The PDK used here is ASAP7 with modified .lib files: the timing, capacitance and power values were changed, while the .lef, .gds and wire RC files are unchanged. All results below are for the modified .lib, and differ from what the original PDK gives.

## src/rtl/result_serializer_if.sv

```systemverilog
// Byte-stream link from the result serializer to the output pins.
// The master drives data_out/data_valid; the slave answers with data_ready.
interface result_serializer_if #(
  parameter int unsigned BW = 8
);
  logic [BW-1:0] data_out;
  logic          data_valid;
  logic          data_ready;

  modport master (
    output data_out,
    output data_valid,
    input  data_ready
  );

  modport slave (
    input  data_out,
    input  data_valid,
    output data_ready
  );
endinterface

```

## src/rtl/result_serializer.sv

```systemverilog
// Result serializer: captures the N_ELEM-element result matrix in one cycle and
// streams it out least-significant byte first over a valid/ready handshake.
module result_serializer #(
  parameter int unsigned N_ELEM = 9,
  parameter int unsigned CW     = 18,
  parameter int unsigned BW     = 8
) (
  input  logic                 clk,
  input  logic                 reset,
  input  logic                 start,
  input  logic [CW-1:0]        C [0:N_ELEM-1],
  result_serializer_if.master  tx,
  output logic                 busy,
  output logic                 done
);

  localparam int unsigned NB  = (CW + BW - 1) / BW;
  localparam int unsigned EW  = (N_ELEM > 1) ? $clog2(N_ELEM) : 1;
  localparam int unsigned BYW = (NB > 1) ? $clog2(NB) : 1;
  localparam logic [EW-1:0]  ELEM_LAST = EW'(N_ELEM - 1);
  localparam logic [BYW-1:0] BYTE_LAST = BYW'(NB - 1);

  typedef enum logic [1:0] {
    IDLE,
    SEND,
    DONE
  } state_t;

  state_t            state;
  state_t            state_next;
  logic [CW-1:0]     shadow [0:N_ELEM-1];
  logic [EW-1:0]     elem;
  logic [BYW-1:0]    byte_idx;
  logic              capture;
  logic              xfer;
  logic              last;
  logic [NB*BW-1:0]  padded;

  // State register.
  always_ff @(posedge clk or negedge reset) begin
    if (!reset) begin
      state <= IDLE;
    end else begin
      state <= state_next;
    end
  end

  // Next-state and handshake decode: capture from IDLE/DONE, advance on transfer.
  always_comb begin
    state_next = state;
    capture    = 1'b0;
    xfer       = 1'b0;
    last       = 1'b0;
    unique case (state)
      IDLE, DONE: begin
        if (start) begin
          capture    = 1'b1;
          state_next = SEND;
        end
      end
      SEND: begin
        xfer = tx.data_ready;
        last = xfer && (elem == ELEM_LAST) && (byte_idx == BYTE_LAST);
        if (last) begin
          state_next = DONE;
        end
      end
      default: state_next = IDLE;
    endcase
  end

  // Shadow capture and element/byte counters. The counters stop on the final
  // transfer instead of wrapping, so the output byte holds its last value in DONE.
  always_ff @(posedge clk or negedge reset) begin
    if (!reset) begin
      for (int unsigned i = 0; i < N_ELEM; i++) begin
        shadow[i] <= '0;
      end
      elem     <= '0;
      byte_idx <= '0;
    end else if (capture) begin
      shadow   <= C;
      elem     <= '0;
      byte_idx <= '0;
    end else if (xfer && !last) begin
      if (byte_idx == BYTE_LAST) begin
        byte_idx <= '0;
        elem     <= elem + EW'(1);
      end else begin
        byte_idx <= byte_idx + BYW'(1);
      end
    end
  end

  // Output byte selection with zero fill above CW; status flags from state.
  always_comb begin
    padded            = '0;
    padded[CW-1:0]    = shadow[elem];
    tx.data_out       = padded[32'(byte_idx) * BW +: BW];
    tx.data_valid     = (state == SEND);
    busy              = (state == SEND);
    done              = (state == DONE);
  end

endmodule
```

## src/flat_wrapper.sv

```systemverilog
// flat-port wrapper written by rule: the top's interface ports become plain ports
module result_serializer_flat 
#(
  parameter int unsigned N_ELEM = 9,
  parameter int unsigned CW     = 18,
  parameter int unsigned BW     = 8
)
  (clk, reset, start, C, busy, done, tx_data_out, tx_data_valid, tx_data_ready);
  result_serializer_if #(.BW(BW)) tx_i ();
  input  logic clk;
  input  logic reset;
  input  logic start;
  input  logic [CW-1:0] C[0:N_ELEM-1];
  output logic busy;
  output logic done;
  output wire logic [$bits(tx_i.data_out)-1:0] tx_data_out;
  output wire logic [$bits(tx_i.data_valid)-1:0] tx_data_valid;
  input wire logic [$bits(tx_i.data_ready)-1:0] tx_data_ready;
  assign tx_data_out = tx_i.data_out;
  assign tx_data_valid = tx_i.data_valid;
  assign tx_i.data_ready = tx_data_ready;
  result_serializer #(.N_ELEM(N_ELEM), .CW(CW), .BW(BW)) u_core (.clk(clk), .reset(reset), .start(start), .C(C), .tx(tx_i), .busy(busy), .done(done));
endmodule
```

## config.mk

```make
export PLATFORM = asap7
export DESIGN_NAME = result_serializer_flat
export DESIGN_NICKNAME = d
export VERILOG_FILES = /design/src/rtl/result_serializer_if.sv /design/src/rtl/result_serializer.sv /design/src/flat_wrapper.sv
export SDC_FILE = /design/constraint.sdc
export NUM_CORES = 1
export LEC_CHECK = 0
export BC_NLDM_LIB_FILES = /design/modified/asap7sc7p5t_AO_RVT_FF_nldm_211120.lib /design/modified/asap7sc7p5t_INVBUF_RVT_FF_nldm_220122.lib /design/modified/asap7sc7p5t_OA_RVT_FF_nldm_211120.lib /design/modified/asap7sc7p5t_SIMPLE_RVT_FF_nldm_211120.lib /design/modified/asap7sc7p5t_SEQ_RVT_FF_nldm_220123.lib
export BUFFER_PORTS_ARGS = -buffer_cell BUFx2_ASAP7_75t_R
export CAP_MARGIN = 20
export CORE_UTILIZATION = 58
export CORNER = BC
export CTS_BUF_LIST = BUFx16f_ASAP7_75t_R
export DETAILED_ROUTE_END_ITERATION = 10
export PLACE_DENSITY = 0.88
export SLEW_MARGIN = 0
export SYNTH_ARGS = -nofsm -noshare
export SYNTH_HDL_FRONTEND = slang
export SYNTH_SLANG_ARGS = --single-unit
```

## constraint.sdc

```tcl
# times in ps, capacitances in fF
create_clock -name clk -period 950 [get_ports clk]
set_clock_uncertainty 15 [all_clocks]
set_input_delay 95 -clock clk [delete_from_list [all_inputs] [get_ports clk]]
set_output_delay 95 -clock clk [all_outputs]
set_load 2 [all_outputs]
```

## asap7_excerpts/config.mk

```make
# From asap7/config.mk (excerpt)
# The design's config.mk overrides what is set with ?=.
export DONT_USE_CELLS          = *x1p*_ASAP7* *xp*_ASAP7*
export DONT_USE_CELLS          += SDF* ICG*
export MIN_ROUTING_LAYER       ?= M2
export MIN_CLK_ROUTING_LAYER   ?= M4
export MAX_ROUTING_LAYER       ?= M7
```

## asap7_excerpts/tech.lef

```lef
# From asap7/lef/asap7_tech_1x_201209.lef (excerpt)
LAYER M2
  TYPE ROUTING ;
  DIRECTION HORIZONTAL ;
  WIDTH 0.018 ;
  PITCH 0.045 0.036 ;
END M2
LAYER M3
  TYPE ROUTING ;
  DIRECTION VERTICAL ;
  PITCH 0.036 ;
  WIDTH 0.018 ;
END M3
LAYER M4
  TYPE ROUTING ;
  DIRECTION HORIZONTAL ;
  PITCH 0.048 ;
  WIDTH 0.024 ;
END M4
LAYER M5
  TYPE ROUTING ;
  DIRECTION VERTICAL ;
  PITCH 0.048 ;
  WIDTH 0.024 ;
END M5
LAYER M6
  TYPE ROUTING ;
  DIRECTION HORIZONTAL ;
  PITCH 0.064 ;
  WIDTH 0.032 ;
END M6
LAYER M7
  TYPE ROUTING ;
  DIRECTION VERTICAL ;
  PITCH 0.064 ;
  WIDTH 0.032 ;
  TYPE ROUTING ;
  DIRECTION VERTICAL ;
END M7
# From asap7/lef/asap7sc7p5t_28_R_1x_220121a.lef (excerpt)
SITE asap7sc7p5t
  CLASS CORE ;
  SIZE 0.054 BY 0.270 ;
END asap7sc7p5t
```

## asap7_excerpts/setRC.tcl

```tcl
# From asap7/setRC.tcl (excerpt)
# Resistance in kohm and capacitance in fF, per um of wire. Final timing uses extracted values instead.
set_layer_rc -layer M2 -resistance 4.62311E-02 -capacitance 1.84542E-01
set_layer_rc -layer M3 -resistance 3.63251E-02 -capacitance 1.53955E-01
set_layer_rc -layer M4 -resistance 2.03083E-02 -capacitance 1.89434E-01
set_layer_rc -layer M5 -resistance 1.93005E-02 -capacitance 1.71593E-01
set_layer_rc -layer M6 -resistance 1.18619E-02 -capacitance 1.76146E-01
set_layer_rc -layer M7 -resistance 1.25311E-02 -capacitance 1.47030E-01
set_wire_rc -signal -resistance 3.23151E-02 -capacitance 1.73323E-01
set_wire_rc -clock -resistance 5.13971E-02 -capacitance 1.44549E-01
```

## asap7_excerpts/modified/cells.lib

```liberty
/* modified .lib (not the original values) */
/* Excerpt of the modified library that the flow read. Cells: for some kinds of gate, the type with
   the most total area after synthesis of the first run. Some cells of the worst setup path after
   layout of the first run are included. Some of that path's arcs have their delay table, with only
   the index points near the path's slews and loads. Where several tables fit an arc's edges, the
   slowest sets its delay; tables that set no delay on this path are left out. Further tables are
   examples, with their first few index points only. Units and nominal conditions, the same in each
   file, are given once. Everything else is left out. */
/* /design/modified/asap7sc7p5t_AO_RVT_FF_nldm_211120.lib (modified) */
library (asap7sc7p5t_AO_RVT_FF_nldm_211120) {
  delay_model : table_lookup;
  capacitive_load_unit (1,ff);
  leakage_power_unit : "1pW";
  time_unit : "1ps";
  voltage_unit : "1V";
  nom_voltage : 0.77;
  lu_table_template (delay_template_7x7_x1) {
    variable_1 : input_net_transition;
    variable_2 : total_output_net_capacitance;
  }
  power_lut_template (power_template_7x7_x1) {
    variable_1 : input_transition_time;
    variable_2 : total_output_net_capacitance;
  }
  cell (AO21x1_ASAP7_75t_R) {
    area : 0.08748;
    leakage_power () {
      value : 205.858;
    }
    pin (Y) {
      direction : output;
      function : "(A1 * A2) + (B)";
      max_capacitance : 46.08;
      internal_power () {
        related_pin : "B";
        when : "(!A1 * !A2)";
        rise_power (power_template_7x7_x1) {
          index_1 ("5, 10, 20");
          index_2 ("0.72, 1.44");
          values ( \
            "0.178125, 0.186505", \
            "0.169572, 0.176468", \
            "0.164564, 0.170815" \
          );
        }
      }
    }
    pin (A1) {
      direction : input;
      capacitance : 0.78121;
    }
    pin (A2) {
      direction : input;
      capacitance : 0.799058;
    }
    pin (B) {
      direction : input;
      capacitance : 0.799423;
    }
  }
  cell (AO31x2_ASAP7_75t_R) {
    area : 0.23328;
    pin (Y) {
      direction : output;
      function : "(A1 * A2 * A3) + (B)";
      max_capacitance : 92.16;
      timing () {
        related_pin : "B";
        timing_sense : positive_unate;
        timing_type : combinational;
        when : "(A1 * A2 * !A3)";
        cell_fall (delay_template_7x7_x1) {
          index_1 ("40, 80, 160");
          index_2 ("1.44, 2.88");
          values ( \
            "32.9265, 36.1961", \
            "40.4758, 43.9178", \
            "49.889, 53.6757" \
          );
        }
      }
    }
    pin (A1) {
      direction : input;
      capacitance : 1.55813;
    }
    pin (A2) {
      direction : input;
      capacitance : 1.45866;
    }
    pin (A3) {
      direction : input;
      capacitance : 1.44598;
    }
    pin (B) {
      direction : input;
      capacitance : 1.25492;
    }
  }
}
/* /design/modified/asap7sc7p5t_INVBUF_RVT_FF_nldm_220122.lib (modified) */
library (asap7sc7p5t_INVBUF_RVT_FF_nldm_211120) {
  lu_table_template (delay_template_7x7_x1) {
    variable_1 : input_net_transition;
    variable_2 : total_output_net_capacitance;
  }
  cell (BUFx2_ASAP7_75t_R) {
    area : 0.0729;
    leakage_power () {
      value : 214.837;
    }
    pin (Y) {
      direction : output;
      function : "A";
      max_capacitance : 92.16;
    }
    pin (A) {
      direction : input;
      capacitance : 0.750155;
    }
  }
  cell (BUFx6f_ASAP7_75t_R) {
    area : 0.1458;
    pin (Y) {
      direction : output;
      function : "A";
      max_capacitance : 184.32;
      timing () {
        related_pin : "A";
        timing_sense : positive_unate;
        timing_type : combinational;
        cell_fall (delay_template_7x7_x1) {
          index_1 ("20, 40, 80, 160");
          index_2 ("92.16, 184.32");
          values ( \
            "75.9955, 128.006", \
            "82.8097, 134.73", \
            "92.5517, 144.439", \
            "105.84, 157.73" \
          );
        }
      }
    }
    pin (A) {
      direction : input;
      capacitance : 1.73311;
    }
  }
  cell (INVx1_ASAP7_75t_R) {
    area : 0.04374;
    leakage_power () {
      value : 64.2539;
    }
    pin (Y) {
      direction : output;
      function : "!A";
      max_capacitance : 46.08;
      timing () {
        related_pin : "A";
        timing_sense : negative_unate;
        timing_type : combinational;
        cell_rise (delay_template_7x7_x1) {
          index_1 ("5, 10");
          index_2 ("0.72, 1.44, 2.88");
          values ( \
            "6.07471, 8.38454, 12.9075", \
            "7.80342, 10.3514, 14.8541" \
          );
        }
      }
    }
    pin (A) {
      direction : input;
      capacitance : 0.656367;
    }
  }
}
/* /design/modified/asap7sc7p5t_OA_RVT_FF_nldm_211120.lib (modified) */
library (asap7sc7p5t_OA_RVT_FF_nldm_211120) {
  lu_table_template (delay_template_7x7_x1) {
    variable_1 : input_net_transition;
    variable_2 : total_output_net_capacitance;
  }
  cell (OA211x2_ASAP7_75t_R) {
    area : 0.11664;
    leakage_power () {
      value : 151.621;
    }
    pin (Y) {
      direction : output;
      function : "(A1 * B * C) + (A2 * B * C)";
      max_capacitance : 92.16;
    }
    pin (A1) {
      direction : input;
      capacitance : 0.568224;
    }
    pin (A2) {
      direction : input;
      capacitance : 0.59894;
    }
    pin (B) {
      direction : input;
      capacitance : 0.458868;
    }
    pin (C) {
      direction : input;
      capacitance : 0.469624;
    }
  }
  cell (OAI21x1_ASAP7_75t_R) {
    area : 0.11664;
    pin (Y) {
      direction : output;
      function : "(!A1 * !A2) + (!B)";
      max_capacitance : 46.08;
      timing () {
        related_pin : "A2";
        timing_sense : negative_unate;
        timing_type : combinational;
        cell_fall (delay_template_7x7_x1) {
          index_1 ("20, 40, 80, 160");
          index_2 ("1.44, 2.88");
          values ( \
            "16.1452, 21.2521", \
            "19.6809, 25.7241", \
            "24.0376, 31.7316", \
            "29.0981, 39.2608" \
          );
        }
      }
    }
    pin (A1) {
      direction : input;
      capacitance : 1.30117;
    }
    pin (A2) {
      direction : input;
      capacitance : 1.13287;
    }
    pin (B) {
      direction : input;
      capacitance : 1.44783;
    }
  }
}
/* /design/modified/asap7sc7p5t_SIMPLE_RVT_FF_nldm_211120.lib (modified) */
library (asap7sc7p5t_SIMPLE_RVT_FF_nldm_250407) {
  lu_table_template (delay_template_7x7) {
    variable_1 : input_net_transition;
    variable_2 : total_output_net_capacitance;
  }
  power_lut_template (power_template_7x7) {
    variable_1 : input_transition_time;
    variable_2 : total_output_net_capacitance;
  }
  cell (AND3x1_ASAP7_75t_R) {
    area : 0.08748;
    cell_leakage_power : 98.0131;
    leakage_power () {
      value : 98.0131;
    }
    pin (Y) {
      direction : output;
      function : "(A * B * C)";
      max_capacitance : 46.08;
      timing () {
        related_pin : "A";
        timing_sense : positive_unate;
        timing_type : combinational;
        cell_rise (delay_template_7x7) {
          index_1 ("5, 10, 20");
          index_2 ("0.72, 1.44, 2.88");
          values ( \
            "14.5913, 16.9628, 21.0122", \
            "15.7546, 18.1128, 22.156", \
            "18.0604, 20.431, 24.4869" \
          );
        }
      }
    }
    pin (A) {
      direction : input;
      capacitance : 0.581457;
    }
    pin (B) {
      direction : input;
      capacitance : 0.545078;
    }
    pin (C) {
      direction : input;
      capacitance : 0.574421;
    }
  }
  cell (NAND2x1_ASAP7_75t_R) {
    area : 0.08748;
    cell_leakage_power : 158.459;
    leakage_power () {
      value : 158.459;
    }
    pin (Y) {
      direction : output;
      function : "(!A) + (!B)";
      max_capacitance : 46.08;
      timing () {
        related_pin : "B";
        timing_sense : negative_unate;
        timing_type : combinational;
        cell_rise (delay_template_7x7) {
          index_1 ("40, 80, 160, 320");
          index_2 ("5.76, 11.52, 23.04, 46.08");
          values ( \
            "49.1052, 72.7695, 119.522, 212.697", \
            "65.7789, 94.046, 141.273, 234.482", \
            "89.3603, 126.708, 183.97, 277.935", \
            "124.003, 173.689, 249.013, 363.699" \
          );
        }
      }
    }
    pin (A) {
      direction : input;
      capacitance : 1.26241;
    }
    pin (B) {
      direction : input;
      capacitance : 1.26424;
    }
  }
  cell (NOR2x1_ASAP7_75t_R) {
    area : 0.08748;
    cell_leakage_power : 61.4697;
    leakage_power () {
      value : 61.4697;
    }
    pin (Y) {
      direction : output;
      function : "(!A * !B)";
      max_capacitance : 46.08;
      timing () {
        related_pin : "A";
        timing_sense : negative_unate;
        timing_type : combinational;
        cell_rise (delay_template_7x7) {
          index_1 ("5, 10, 20");
          index_2 ("0.72, 1.44, 2.88");
          values ( \
            "9.67885, 12.3736, 17.6442", \
            "11.4174, 14.1981, 19.4951", \
            "13.6572, 16.9726, 22.8584" \
          );
        }
      }
      internal_power () {
        related_pin : "B";
        rise_power (power_template_7x7) {
          index_1 ("5, 10, 20");
          index_2 ("0.72, 1.44");
          values ( \
            "1.01986, 1.04343", \
            "0.993655, 1.0132", \
            "0.989025, 0.998942" \
          );
        }
      }
    }
    pin (A) {
      direction : input;
      capacitance : 0.936918;
    }
    pin (B) {
      direction : input;
      capacitance : 0.949603;
    }
  }
  cell (OR3x1_ASAP7_75t_R) {
    area : 0.08748;
    cell_leakage_power : 133.964;
    leakage_power () {
      value : 133.964;
    }
    pin (Y) {
      direction : output;
      function : "(A) + (B) + (C)";
      max_capacitance : 46.08;
      timing () {
        related_pin : "C";
        timing_sense : positive_unate;
        timing_type : combinational;
        cell_rise (delay_template_7x7) {
          index_1 ("160, 320");
          index_2 ("5.76, 11.52");
          values ( \
            "51.6005, 71.1577", \
            "58.0434, 77.6397" \
          );
        }
      }
    }
    pin (A) {
      direction : input;
      capacitance : 0.738675;
    }
    pin (B) {
      direction : input;
      capacitance : 0.692901;
    }
    pin (C) {
      direction : input;
      capacitance : 0.730283;
    }
  }
  cell (TIEHIx1_ASAP7_75t_R) {
    area : 0.04374;
    cell_leakage_power : 1.9632;
    leakage_power () {
      value : 1.9632;
    }
    pin (H) {
      direction : output;
      function : "1";
    }
  }
  cell (XNOR2x2_ASAP7_75t_R) {
    area : 0.16038;
    cell_leakage_power : 183.694;
    leakage_power () {
      value : 183.694;
    }
    pin (Y) {
      direction : output;
      function : "(A * B) + (!A * !B)";
      max_capacitance : 92.16;
      timing () {
        related_pin : "A";
        timing_sense : non_unate;
        timing_type : combinational;
        cell_rise (delay_template_7x7) {
          index_1 ("5, 10, 20");
          index_2 ("1.44, 2.88, 5.76");
          values ( \
            "27.5779, 30.5936, 36.0078", \
            "29.1146, 32.1375, 37.5462", \
            "31.8042, 34.8231, 40.2458" \
          );
        }
      }
    }
    pin (A) {
      direction : input;
      capacitance : 1.01731;
    }
    pin (B) {
      direction : input;
      capacitance : 0.95348;
    }
  }
}
/* /design/modified/asap7sc7p5t_SEQ_RVT_FF_nldm_220123.lib (modified) */
library (asap7sc7p5t_SEQ_RVT_FF_nldm_220123) {
  lu_table_template (delay_template_7x7) {
    variable_1 : input_net_transition;
    variable_2 : total_output_net_capacitance;
  }
  power_lut_template (passive_power_template_7x1) {
    variable_1 : input_transition_time;
  }
  cell (DFFASRHQNx1_ASAP7_75t_R) {
    area : 0.37908;
    leakage_power () {
      value : 226.898;
    }
    pin (QN) {
      direction : output;
      function : "IQN";
      max_capacitance : 46.08;
      timing () {
        related_pin : "CLK";
        timing_sense : non_unate;
        timing_type : rising_edge;
        cell_fall (delay_template_7x7) {
          index_1 ("10, 20");
          index_2 ("1.44, 2.88, 5.76");
          values ( \
            "66.7449, 76.7883, 92.1006", \
            "71.1905, 81.2476, 96.5607" \
          );
        }
      }
    }
    pin (CLK) {
      direction : input;
      capacitance : 0.457868;
      internal_power () {
        when : "(!D * !RESETN * !SETN * !QN)";
        rise_power (passive_power_template_7x1) {
          index_1 ("5, 10");
          values ( \
            "0.384675, 0.379109" \
          );
        }
      }
    }
    pin (D) {
      direction : input;
      capacitance : 0.56732;
    }
    pin (RESETN) {
      direction : input;
      capacitance : 0.730647;
    }
    pin (SETN) {
      direction : input;
      capacitance : 1.05966;
    }
    ff (IQN,IQNN) {
      clear : "!SETN";
      clocked_on : "CLK";
      next_state : "!D";
      preset : "!RESETN";
    }
  }
}
```

The following results are with the modified .lib, not the original.
* Word level (Yosys, flattened, before mapping)
Cells that the tools add are included.
** Storage, ports and cells
- Output and inout bits :: 11
- Word-level logic and storage cells :: 49
- Input bits :: 166
- Register bits :: 170
** Operators by class
- $add $sub $neg :: 2
- Reductions and logical operators :: 10
- Multiplexer cells :: 16
- Magnitude comparators :: 1
- Bitwise gates (word level) :: 1
- Shift operators :: 1
- Equality and inequality tests :: 6
** Operators with widths (count)
- binary-select mux 18 bit (select 4 bit) :: 1
- 2-to-1 mux 18 bit :: 2
- variable part select 24 x 6 -> 8 bit :: 1
- 2-to-1 mux 4 bit :: 3
- 2-to-1 mux 2 bit :: 5
- >= comparator 5 bit, second input constant :: 1
- inverter 4 -> 5 bit :: 1
- adder 4 x 1 -> 4 bit, second input constant :: 1
- equality test 2 bit, second input constant :: 2
- equality test 4 bit, second input constant :: 1
- 2-to-1 mux 1 bit :: 4
- case mux 2 bit (2 select lines) :: 1
- AND reduction 2 bit :: 2
- nonzero test 2 bit :: 2
- logical AND 1 bit :: 3
- adder 2 x 1 -> 2 bit, second input constant :: 1
- equality test 2 x 1 -> 1 bit, second input constant :: 1
- zero test 2 bit :: 1
- != test 2 x 1 -> 1 bit, second input constant :: 1
- != test 2 bit, second input constant :: 1
- OR reduction 2 bit :: 1
- zero test 1 bit :: 1

* Depth between registers and ports, before layout
Gate-level depths: netlist of the first run.
- Depth after elaboration :: 8
- Depth in mapped cells :: 7
- Depth with buffers taken out :: 5

* Worst setup path after synthesis of the first run
No wires, ideal clock.
- Path kind :: reg-to-output
- Start point :: register u_core.elem[0]
- End point :: output tx_data_out[1]
- Arrival time :: 331.7 ps
- Buffers on the path :: 1
- Slack :: 508.3 ps
- Cell stages (with the launch flop) :: 7
- Required time :: 840.0 ps
- Path through :: DFFASRHQNx1 NAND2x1 OR3x1 BUFx2 OAI21x1 AO31x2 AO32x1
** On the way
- Word-level cells in the longest chain between the ends :: 5
** Ends and longest elaborated chain
- from (decl) :: RTL line result_serializer.sv:32 : logic [EW-1:0] elem;
- from (signal assigned) :: RTL line result_serializer.sv:88 : elem <= elem + EW'(1);
- inverter 4 -> 5 bit (not written as such) :: RTL line result_serializer.sv:98 : padded[CW-1:0] = shadow[elem];
- binary-select mux 18 bit (select 4 bit) :: RTL line result_serializer.sv:98
- 2-to-1 mux 18 bit (not written as such) (2 in series) :: RTL line result_serializer.sv:98
- variable part select 24 x 6 -> 8 bit :: RTL line result_serializer.sv:99 : tx.data_out = padded[32'(byte_idx) * BW +: BW];
- to (decl) :: RTL line flat_wrapper.sv:16 : output wire logic [$bits(tx_i.data_out)-1:0] tx_data_out;
No other way between the ends. The select of a mux whose other input is x is not followed.

* Final worst setup path of the first run
- Start point :: register u_core.elem[1]
- End point :: output tx_data_out[1]
Same word-level chain as after synthesis.

* Cells and area after synthesis of the first run, for the excerpt's cell types
** Cells by type
- DFFASRHQNx1 :: count 170, area of all instances 64.444 sq um
- AO21x1 :: count 177, area of all instances 15.484 sq um
- NOR2x1 :: count 96, area of all instances 8.398 sq um
- OA211x2 :: count 62, area of all instances 7.232 sq um
- AND3x1 :: count 81, area of all instances 7.086 sq um
- NAND2x1 :: count 60, area of all instances 5.249 sq um
- BUFx2 :: count 66, area of all instances 4.811 sq um
- INVx1 :: count 82, area of all instances 3.587 sq um
- OR3x1 :: count 29, area of all instances 2.537 sq um
- OAI21x1 :: count 15, area of all instances 1.750 sq um
- AO31x2 :: count 3, area of all instances 0.700 sq um
- BUFx6f :: count 4, area of all instances 0.583 sq um
- XNOR2x2 :: count 1, area of all instances 0.160 sq um
- TIEHIx1 :: count 1, area of all instances 0.044 sq um
- types not in the excerpt (13) :: count 52, area of all instances 6.371 sq um
- total :: count 899, area of all instances 128.435 sq um

* Cell delays on the worst setup path of the routed design of the first run
With extracted wires. A load is pins plus wire; the timer also models wire resistance, so a delay can differ from the table's value at that load.
** Start of the path
- Path kind :: reg-to-output
- Launch clock arrival :: 73.9 ps
** Arcs
- DFFASRHQNx1 :: pins CLK->QN, edges rise->fall, input wire delay 0.0 ps, input transition 14.7 ps, fanout 2, output load 2.97 fF, cell delay 79.2 ps
- BUFx6f :: pins A->Y, edges fall->fall, input wire delay 0.3 ps, input transition 43.9 ps, fanout 92, output load 97.25 fF, cell delay 64.8 ps
- NAND2x1 :: pins B->Y, edges fall->rise, input wire delay 18.9 ps, input transition 154.7 ps, fanout 10, output load 12.38 fF, cell delay 128.3 ps
- OR3x1 :: pins C->Y, edges rise->rise, input wire delay 0.5 ps, input transition 164.8 ps, fanout 6, output load 7.91 fF, cell delay 58.8 ps
- OAI21x1 :: pins A2->Y, edges rise->fall, input wire delay 0.4 ps, input transition 67.1 ps, fanout 1, output load 1.71 fF, cell delay 23.9 ps
- AO31x2 :: pins B->Y, edges fall->fall, input wire delay 0.2 ps, input transition 67.6 ps, fanout 1, output load 0.77 fF, cell delay 36.5 ps
- AO32x1 :: pins A3->Y, edges fall->fall, input wire delay 0.1 ps, input transition 11.9 ps, fanout 1, output load 1.46 fF, cell delay 36.8 ps
- BUFx2 :: pins A->Y, edges fall->fall, input wire delay 0.2 ps, input transition 19.2 ps, fanout 1, output load 2.38 fF, cell delay 27.5 ps
** At the end point
- Arrival time :: 550.7 ps
- Required time :: 840.0 ps
- Slack :: 289.3 ps

The following results are with the modified .lib, not the original.
==> results of run 1 <==
[report_power, final]
group	switching, mW	internal [mW]	leakage [nW]
clock	0.118	0.242	14.9
combinational	0.356	0.505	89.6
sequential	0.106	0.515	23.0
[sequential cells by signal, indices dropped and copies added (netlist names)]
register and count:
u_core.byte_idx 2, u_core.elem 4, u_core.shadow 162, u_core.state 2
[Yosys cell counts]
library cell / n / area, µm²
AO21x1: 177 / 15.5
DFFASRHQNx1: 170 / 64.4
NOR2x1: 96 / 8.40
INVx1: 82 / 3.59
AND3x1: 81 / 7.09
BUFx2: 66 / 4.81
OA211x2: 62 / 7.23
NAND2x1: 60 / 5.25
OR3x1: 29 / 2.54
OAI21x1: 15 / 1.75
AND2x2: 12 / 1.05
AO32x1: 7 / 0.816
OAI22x1: 7 / 1.02
BUFx3: 6 / 0.525
OR4x1: 5 / 0.510
BUFx6f: 4 / 0.583
OA221x2: 4 / 0.933
AO31x2: 3 / 0.700
OA31x2: 3 / 0.656
AO221x1: 2 / 0.292
INVx2: 2 / 0.117
AND4x1: 1 / 0.102
AO22x1: 1 / 0.131
AOI21x1: 1 / 0.117
OA21x2: 1 / 0.102
TIEHIx1: 1 / 0.0437
XNOR2x2: 1 / 0.160
[metal layers]
metal | wire length (µm) | up-vias
M1 | - | 3477
M4 | 574 | 119
M2 | 998 | 5166
M3 | 1360 | 1027
M7 | 0 | -
M5 | 113 | 0
M6 | 0 | 0
[worst register-to-register path, stage delays in order, from the launching register on]
cell and delay [ps]:
DFFASRHQNx1 109, AND2x4 50, BUFx6f 151, NOR2x1 87, AO21x1 26
[cells by family after synthesis]
family,share of synthesized area
flip-flops,0.502
buffers and inverters,0.0749
AND/OR/NAND/NOR,0.194
other,0.000341
AO/OA/AOI/OAI,0.228
XOR/XNOR,0.00125
[how the worst max path moves through the flow]
stage	cells past startpoint	start	to	slack (ps)
finish	7	u_core.elem[1]$_DFFE_PN0P_	tx_data_out[1]	289
global route	7	u_core.elem[1]$_DFFE_PN0P_	tx_data_out[1]	278
CTS	7	u_core.elem[1]$_DFFE_PN0P_	tx_data_out[1]	294
detailed placement	7	u_core.elem[1]$_DFFE_PN0P_	tx_data_out[1]	378
global placement	7	u_core.elem[1]$_DFFE_PN0P_	tx_data_out[1]	386
floorplan	6	u_core.elem[0]$_DFFE_PN0P_	tx_data_out[1]	508
[cell type report]
class | instances | area [µm²]
clock buffers | 17 | 5.45
clock inverters | 14 | 0.977
fillers | 1000 | 63.1
inverters | 84 | 3.70
multi-input cells | 568 | 54.4
flip-flops and latches | 170 | 64.4
well taps | 108 | 3.15
tie cells | 170 | 7.44
repair buffers | 185 | 13.8
[metrics by stage]
step,hold slack (ps),setup WS (ps)
3_3_place_gp,58.2,386
4_1_cts,16.1,294
2_1_floorplan,53.1,508
6_report,16.1,289
3_5_place_dp,59.5,378
5_1_grt,14.7,278
==> results by group, run 1 <==
STA
  – Final critical-path required period: 661 ps
  – Setup_tns: 0 ps
  – Final-report setup violation count: 0
  – Fmax: 1510 MHz
  – Worst Tran Pin Value: 280 ps
  – Slew headroom: 0.126
  – RSZ-0062 raised after global routing: no
  – Fin. Hold Viols: 0
  – Period utilization: 0.695
  – Slew Limit Fails: 0

Critical path
  – Worst setup EP type: output port
  – Slowest cell delay on critical path: 128 ps
  – Cell chain of the critical path: BUFx6f, NAND2x1, OR3x1, OAI21x1, AO31x2, AO32x1, BUFx2
  – Reg2reg start: u_core.state[0]$_DFFE_PN0P_
  – Crit start category: flip-flop
  – Required time of the critical path: 840 ps
  – Worst path bufs/invs: 2
  – Arr. time, crit path: 551 ps
  – Crit-path slowest cell: NAND2x1
  – Reg2Reg Depth: 4
  – R2R Setup Slk: 492 ps
  – CP Class: flip-flop to output port
  – Reg2reg end: u_core.shadow[59]$_DFFE_PN0P_
  – Top delay family on crit path: simple AND/OR/NAND/NOR gates
  – Worst-path fanout max: 92

Global route
  – Gr usage total: 0.128
  – Gr busiest metal: M2
  – M4 GRT Util: 0.0506
  – First-pass GRT wire length: 4560 µm
  – Remaining global-route overflow: 0
  – Vias in the first global route: about 8.6k
  – M2 usage: 0.331
  – Largest net degree at the start of global routing: 101
  – GR Layer Usage M3: 0.225

Run status
  – Run status: finished, final reports clean

Job
  – Max Cap Viol: 0

Synth
  – Synth unique cells: 27
  – Cell Area, Synth: 128 µm²
  – Mapped Avg Cell Area: approximately 0.14 µm²
  – Seq/Total Area, Yosys: 0.502
  – Seq cells post-synth: 170
  – YS warnings: 1
  – Cells after Synth: approximately 900

Power
  – Total power: 1.84 mW
  – Peak supply drop: 0.00472 V
  – Pwr dens: 12000 nW/µm²
  – Static leakage: 128 nW

Drt
  – Via density: 7.44
  – DR vias: 9789
  – Drt total wl: 3050 µm
  – Antenna-violating nets left: 0
  – # DRC: 0
  – Drt initial violations: 592
  – Pre-antenna DRT Iters: 4
  – Wire length per cell: 2.32 µm

Layout
  – Core Util, Final: 0.708
  – Most common cell after layout, fill and taps aside: AO21x1
  – Final #Nets: 1362
  – Most frequent cells in the layout: AO21x1, BUFx2, DFFASRHQNx1, TIEHIx1, NOR2x1
  – N_diodes: 0
  – Post-Layout Cell Count: approximately 1.3k
  – Fraction of layout cells with a size suffix above 1: 0.248
  – Cell area after layout: between 150 and 200 µm²
  – Area growth, synth to finish: 19.4%

Worst hold path
  – WHS Path Cells: 2
  – Worst hold path class: input port to flip-flop
  – Hold Path Origin: C[140]
  – Hold path endpoint: u_core.shadow[140]$_DFFE_PN0P_

Floorplanning
  – Total die area: 285 µm²
  – Die H: 16.9 µm
  – FP Rows: 54
  – Die X: 16.9 µm
  – Core area: between 200 and 250 µm²
  – Io pins: ~180
  – Starting Density: 0.593

Clocking
  – H-tree Lvls: 4
  – CTS Buf Count: 17
  – Clock net sink count: 170
  – # Post-CTS Setup Buffers: 0
  – Post-CTS sizing: 0
  – CTS root buffer: BUFx16f
  – Maximum clock path buffer count: 2
  – TritonCTS clock tree: done
  – Worst skew pair latency: between 70 and 80 ps
  – CTS Hold Buffers Added: 0
  – Worst-path clk slew: 15 ps

Place
  – GPL Wtd Cong: 0.593
  – Port bufs: 176
  – Detail Placement HPWL: 2250 µm
  – Placed insts: about 1.3k
  – Placed Area: 147 µm²
No activity file was read; power rests on OpenSTA's default activity.
==> run 2: changes to the inputs <==
--- a/config.mk
+++ b/config.mk
@@ -5,6 +5,7 @@
 export SDC_FILE = /design/constraint.sdc
 export NUM_CORES = 1
 export LEC_CHECK = 0
+export ABC_AREA = 1
 export BC_NLDM_LIB_FILES = /design/modified/asap7sc7p5t_AO_RVT_FF_nldm_211120.lib /design/modified/asap7sc7p5t_INVBUF_RVT_FF_nldm_220122.lib /design/modified/asap7sc7p5t_OA_RVT_FF_nldm_211120.lib /design/modified/asap7sc7p5t_SIMPLE_RVT_FF_nldm_211120.lib /design/modified/asap7sc7p5t_SEQ_RVT_FF_nldm_220123.lib
 export BUFFER_PORTS_ARGS = -buffer_cell BUFx2_ASAP7_75t_R
 export CAP_MARGIN = 20
==> constraint.sdc (replaced) <==
# times in ps, capacitances in fF
create_clock -name clk -period 628 [get_ports clk]
set_clock_uncertainty 15 [all_clocks]
set_input_delay 62.8 -clock clk [delete_from_list [all_inputs] [get_ports clk]]
set_output_delay 62.8 -clock clk [all_outputs]
set_load 2 [all_outputs]
The following results are with the modified .lib, not the original.
==> run 2 against run 1 <==
  * Global-route usage up 1.7 points
  * Sequential cell count stayed put
  * Non-clock buffer count rose by 163
  * Clock power grew 52%
  * Sequential share of layout area fell by 5.4 points
  * Power up 10%
  * Sequential power increased by 0.8%
  * Utilization is 2.9 points higher
  * Routed wire length grew 21%
  * Synthesized area rose by 9.4%
  * Critical path type unchanged
==> results by group, run 2 <==
Synth
  – Ys async rst share: 1.00
  – Cells after Synth: 1125
  – Synth cell count leaders: AND3x1, INVx1, DFFASRHQNx1
  – Share of the synthesized area in the top cell type: 0.458
  – Synth unique cells: 24
  – Seq cells post-synth: 170
  – Cell Area, Synth: 141 µm²
  – Synth top area cells: DFFASRHQNx1, AND3x1, AO21x1, INVx1, BUFx2
  – Mapped Avg Cell Area: 0.125 µm²
  – Post-synth top flop: DFFASRHQNx1
  – Synth area leader: DFFASRHQNx1
  – Most common cell in the netlist: AND3x1
  – YS warnings: 1
  – Seq/Total Area, Yosys: 0.458

STA
  – Final-report setup violation count: 0
  – Fmax: 1830 MHz
  – Hold Slack: 8.39 ps
  – Slew Limit Fails: 0
  – Worst Tran Pin Value: 246 ps
  – RSZ-0062 raised after global routing: no
  – Final critical-path required period: approximately 550 ps
  – Fin. Hold Viols: 0
  – Period utilization: 0.869
  – Setup_tns: 0 ps
  – Slew headroom: 0.231

Critical path
  – R2R Setup Slk: around 210 ps
  – Worst setup EP type: output port
  – Crit start category: flip-flop
  – Reg2Reg Depth: 9
  – Arr. time, crit path: 468 ps
  – Required time of the critical path: 550 ps
  – Worst Setup EP: tx_data_out[3]
  – CP Class: flip-flop to output port
  – CP Launch Point: u_core.elem[1]$_DFFE_PN0P_
  – Worst-path fanout max: 46
  – Reg2reg end: u_core.elem[3]$_DFFE_PN0P_
  – Reg2reg start: u_core.elem[1]$_DFFE_PN0P_

Clocking
  – Post-CTS sizing: 0
  – CTS root buffer: BUFx16f
  – # Post-CTS Setup Buffers: 0
  – H-tree Lvls: 4
  – TritonCTS clock tree: done
  – CTS Hold Buffers Added: 163
  – Clock net sink count: 170
  – Worst-path clk slew: 16 ps
  – Worst skew pair latency: between 70 and 80 ps
  – Maximum clock path buffer count: 2
  – CTS Buf Count: 17

Worst hold path
  – Worst hold path class: input port to flip-flop

Drt
  – Pre-antenna DRT Iters: 4
  – DR vias: 12.0k
  – Drt initial violations: 425
  – # DRC: 0
  – Antenna-violating nets left: 0
  – Drt total wl: roughly 3700 µm
  – Wire length per cell: approximately 2.2 µm
  – Via density: 7.11

Layout
  – Fill cells: ~1.0k
  – Area growth, synth to finish: 25.1%
  – N_diodes: 0
  – Area of the multi-input gates: ~58 µm²
  – Max reg flops: 162
  – Final #Nets: ~1.7k
  – Largest Register: u_core.shadow
  – Post-Layout Cell Count: between 1.5k and 2k
  – Fraction of layout cells with a size suffix above 1: 0.254
  – Most frequent cells in the layout: BUFx2, AND3x1, INVx1
  – Seq. cell area: ~64 µm²
  – Biggest regs: u_core.shadow (162), u_core.elem (4)
  – Most common cell after layout, fill and taps aside: BUFx2

Power
  – Static leakage: 163 nW
  – NetSw: between 0.6 and 0.7 mW
  – Pwr dens: 11600 nW/µm²
  – Switching Share: 0.327
  – Clock Power Share: 0.269
  – Power share of the combinational group: 0.423
  – Internal power: roughly 1.4 mW
  – Flop pwr share: 0.308
  – Peak supply drop: 0.00590 V

Place
  – Detail Placement HPWL: between 2000 and 3000 µm
  – GPL Wtd Cong: 0.652
  – Port bufs: 176
  – Placed insts: 1502

Global route
  – Vias in the first global route: 10.9k
  – Remaining global-route overflow: 0
  – Largest net degree at the start of global routing: 98
  – First-pass GRT wire length: 5560 µm
  – Gr usage total: 0.144

Job
  – Max Cap Viol: 0

Floorplanning
  – Starting Density: 0.589
  – Die X: ~18 µm
  – Die H: 17.6 µm
  – Io pins: between 150 and 200
  – Total die area: between 300 and 400 µm²
  – FP Rows: 57
  – Core area: around 240 µm²

Run status
  – Run status: finished, final reports clean
## run 2: changes by cell type after synthesis, moves of 7 or more
cell	change
OA211x2	-62
AO21x1	-10
OR3x1	-29
NOR3x1	+12
NAND2x1	-41
BUFx2	+9
AOI21x1	+19
INVx1	+132
AND4x1	+11
NOR2x1	-50
OAI22x1	-7
AND3x1	+246
## run 2: area by class of cell
class / instances / share of cell area
clock buffer: 17 / 0.0310
clock inverter: 12 / 0.00531
inverter: 223 / 0.0565
multi-input combinational: 640 / 0.333
sequential: 170 / 0.366
tap: 114 / 0.0189
tie: 170 / 0.0423
timing repair buffer: 348 / 0.147
## run 2: logic make-up after synthesis
| family | Yosys count | synth area share |
|---|---|---|
| AND/OR/NAND/NOR | 432 | 0.278 |
| buffers and inverters | 314 | 0.125 |
| AO/OA/AOI/OAI | 208 | 0.138 |
| flip-flops | 170 | 0.458 |
| other | 1 | 0.000311 |
## run 2: worst min path at each step
stage / startpoint / end / cells past startpoint
after floorplan: reset / u_core.byte_idx[0]$_DFFE_PN0P_ / 0
after global placement: u_core.shadow[23]$_DFFE_PN0P_ / u_core.shadow[23]$_DFFE_PN0P_ / 2
after detailed placement: u_core.shadow[28]$_DFFE_PN0P_ / u_core.shadow[28]$_DFFE_PN0P_ / 2
after CTS: C[25] / u_core.shadow[25]$_DFFE_PN0P_ / 4
after global routing: reset / u_core.shadow[88]$_DFFE_PN0P_ / 2
final: C[47] / u_core.shadow[47]$_DFFE_PN0P_ / 4
## run 2: critical path, stage by stage, from the launching register on
cell	delay [ps]
DFFASRHQNx1	111
BUFx6f	53
AND2x4	37
NAND2x1	32
AND4x1	26
NOR3x1	17
OAI21x1	25
NAND2x1	17
BUFx2	28
## run 2: power by group through the flow
stage / combinational [mW] / clock, mW / sequential (mW)
4_1_cts: 0.842 / 0.545 / 0.625
3_5_place_dp: 0.808 / 0 / 0.635
6_report: 0.860 / 0.548 / 0.626
2_1_floorplan: 0.757 / 0 / 0.625
3_3_place_gp: 0.801 / 0 / 0.632
5_1_grt: 0.882 / 0.560 / 0.631
## run 2: through the flow
| step | utilization | setup WS (ps) | total power [mW] | cell area, µm² |
|---|---|---|---|---|
| after global routing | 0.737 | 83.5 | 2.07 | 176 |
| after global placement | 0.661 | 197 | 1.43 | 158 |
| final | 0.737 | 82.2 | 2.03 | 176 |
| after CTS | 0.737 | 103 | 2.01 | 176 |
| after floorplan | - | 284 | 1.38 | 148 |
| after detailed placement | 0.661 | 190 | 1.44 | 158 |
## run 2: metal layers
layer,vias to the layer above,wire length (µm),track usage
M7,-,0,0
M6,0,0,0
M5,0,190,0.0491
M4,183,567,0.0413
M3,1277,1920,0.314
M2,6215,1010,0.301
M1,4363,-,-
==> run 3: changes to the inputs <==
--- a/config.mk
+++ b/config.mk
@@ -9,11 +9,13 @@
 export BC_NLDM_LIB_FILES = /design/modified/asap7sc7p5t_AO_RVT_FF_nldm_211120.lib /design/modified/asap7sc7p5t_INVBUF_RVT_FF_nldm_220122.lib /design/modified/asap7sc7p5t_OA_RVT_FF_nldm_211120.lib /design/modified/asap7sc7p5t_SIMPLE_RVT_FF_nldm_211120.lib /design/modified/asap7sc7p5t_SEQ_RVT_FF_nldm_220123.lib
 export BUFFER_PORTS_ARGS = -buffer_cell BUFx2_ASAP7_75t_R
 export CAP_MARGIN = 20
+export CORE_ASPECT_RATIO = 0.6
 export CORE_UTILIZATION = 58
 export CORNER = BC
 export CTS_BUF_LIST = BUFx16f_ASAP7_75t_R
 export DETAILED_ROUTE_END_ITERATION = 10
 export PLACE_DENSITY = 0.88
+export RECOVER_POWER = 50
 export SLEW_MARGIN = 0
 export SYNTH_ARGS = -nofsm -noshare
 export SYNTH_HDL_FRONTEND = slang
==> constraint.sdc (replaced) <==
# times in ps, capacitances in fF
create_clock -name clk -period 628 [get_ports clk]
set_clock_uncertainty 15 [all_clocks]
set_input_delay 94.2 -clock clk [delete_from_list [all_inputs] [get_ports clk]]
set_output_delay 94.2 -clock clk [all_outputs]
set_load 2 [all_outputs]
The following results are with the modified .lib, not the original.
==> run 3 against run 2 <==
  * The flow now finishes with violations (slew limit)
  * Power decreased by 2.2%
  * Register-to-register slack got worse by 27 ps
  * Setup slack got worse by 20 ps
  * Clock power decreased by 2%
  * Global-route usage decreased by 0.81 points
  * Sequential power decreased by 0.8%
  * Critical path depth increased by 1
  * Utilization decreased by 5.2 points
  * Final cell count decreased by 11%
  * Worst hold slack improved by 9.0 ps
  * Routed wire length decreased by 5.9%
  * Non-clock buffer count decreased by 162
==> results by group, run 3 (same netlist as run 2, synthesis figures left out) <==
Run status
  – Failing checks: slew limit
  – Run status: complete, but fails checks

Drt
  – Antenna-violating nets left: 0
  – Wire length per cell: 2.30 µm
  – Pre-antenna DRT Iters: 6
  – Drt initial violations: 499
  – # DRC: 0
  – Via density: 7.36
  – Drt total wl: between 3000 and 4000 µm
  – DR vias: 11.1k
  – M2 WL: 1080 µm
  – M4 WL: 688 µm
  – DR WL M3: 1550 µm

Floorplanning
  – Die X: 22.1 µm
  – Die H: 14.1 µm
  – Core area: between 200 and 250 µm²
  – FP Rows: 44
  – Total die area: slightly above 300 µm²
  – Io pins: 177
  – Starting Density: 0.591

Power
  – Pwr dens: 12200 nW/µm²
  – Static leakage: 145 nW
  – Peak supply drop: 0.00518 V

Layout
  – Max reg flops: between 150 and 200
  – Most common cell after layout, fill and taps aside: AND3x1
  – Biggest regs: u_core.shadow (162), u_core.elem (4)
  – Final #Nets: 1574
  – Fraction of layout cells with a size suffix above 1: 0.166
  – Largest Register: u_core.shadow
  – N_diodes: 0
  – Most frequent cells in the layout: AND3x1, INVx1, BUFx2
  – Area growth, synth to finish: 16.0%

Critical path
  – Reg2reg end: u_core.shadow[146]$_DFFE_PN0P_
  – Reg2reg start: u_core.state[0]$_DFFE_PN0P_
  – CP Class: flip-flop to output port
  – CP Launch Point: u_core.elem[1]$_DFFE_PN0P_
  – Required time of the critical path: 519 ps
  – Crit start category: flip-flop
  – CP dominant cell by count: AND3x1
  – Crit-path slowest cell: INVx2
  – Worst setup EP type: output port
  – Reg2Reg Depth: 4
  – Worst-path fanout max: 64
  – Slowest cell delay on critical path: 94 ps
  – Cell chain of the critical path: BUFx6f, INVx2, AND3x1, NOR2x1, AND3x1, NOR3x1, OAI21x1, NAND2x1, BUFx2
  – Arr. time, crit path: ~460 ps
  – R2R Setup Slk: 180 ps

STA
  – Slew Limit Fails: a little over 90
  – Final critical-path required period: 566 ps
  – RSZ-0062 raised after global routing: no
  – Final setup margin: about 62 ps
  – Period utilization: 0.901
  – Slew headroom: -0.250
  – Worst Tran Pin Value: between 300 and 400 ps
  – Setup_tns: 0 ps
  – Hold Slack: about 17 ps
  – Fin. Hold Viols: 0
  – Fmax: about 1800 MHz
  – Final-report setup violation count: 0

Clocking
  – Maximum clock path buffer count: 2
  – Worst-path clk slew: 14 ps
  – Clock net sink count: between 150 and 200
  – # Post-CTS Setup Buffers: 0
  – CTS root buffer: BUFx16f
  – CTS Buf Count: 17
  – Post-CTS sizing: 0
  – H-tree Lvls: 4
  – CTS Hold Buffers Added: 0
  – TritonCTS clock tree: done
  – Worst skew pair latency: 76 ps

Global route
  – First-pass GRT wire length: 5210 µm
  – Largest net degree at the start of global routing: 164
  – Gr usage total: 0.136
  – Remaining global-route overflow: 0
  – Vias in the first global route: 9964

Place
  – Dpl ws: 167 ps
  – GPL Wtd Cong: just over 0.6
  – Port bufs: 176
  – Detail Placement HPWL: 2620 µm

Job
  – Max Cap Viol: 0

Worst hold path
  – Worst hold path class: input port to asynchronous set/reset pin
[run 3: how the worst max path moves through the flow]
stage / depth (start not counted) / endpoint / slack, ps
4_1_cts: 9 / tx_data_out[3] / 82
6_report: 9 / tx_data_out[3] / 62
3_3_place_gp: 9 / tx_data_out[2] / 171
2_1_floorplan: 9 / tx_data_out[5] / 253
3_5_place_dp: 9 / tx_data_out[3] / 167
5_1_grt: 9 / tx_data_out[3] / 57
[run 3: critical path, delay by kind of cell (launching register included)]
kind | cells | cell delay [ps]
buf+inv | 3 | 165
simple gates | 5 | 100
flops | 1 | 71
compound gates | 1 | 20
[run 3: layout make-up]
type	count	area, µm²
fill	1216	75.0
sequential	170	64.4
multi-input combinational	640	58.5
timing repair buffer	186	13.9
inverter	223	9.90
tie	170	7.44
clock buffer	17	5.45
tap	88	2.57
clock inverter	13	0.816
[run 3: routing by layer]
| metal | share of wire | track usage |
|---|---|---|
| M7 | 0 | 0 |
| M2 | 0.31 | 0.335 |
| M3 | 0.45 | 0.247 |
| M5 | 0.039 | 0.0368 |
| M6 | 0.00087 | 0 |
| M4 | 0.20 | 0.0568 |
[run 3: stage by stage]
stage	utilization	power [mW]	instance area, µm²	std cells
final	0.685	1.99	163	1507
after global routing	0.685	2.03	163	1507
after CTS	0.686	1.98	163	1507
after detailed placement	0.659	1.45	157	1477
after global placement	0.659	1.43	157	1477
after floorplan	-	1.38	148	1294
[run 3: where the power goes]
part	switching, mW	total (mW)	internal [mW]
clock network	0.175	0.539	0.363
logic	0.431	0.830	0.399
registers	0.0405	0.621	0.581
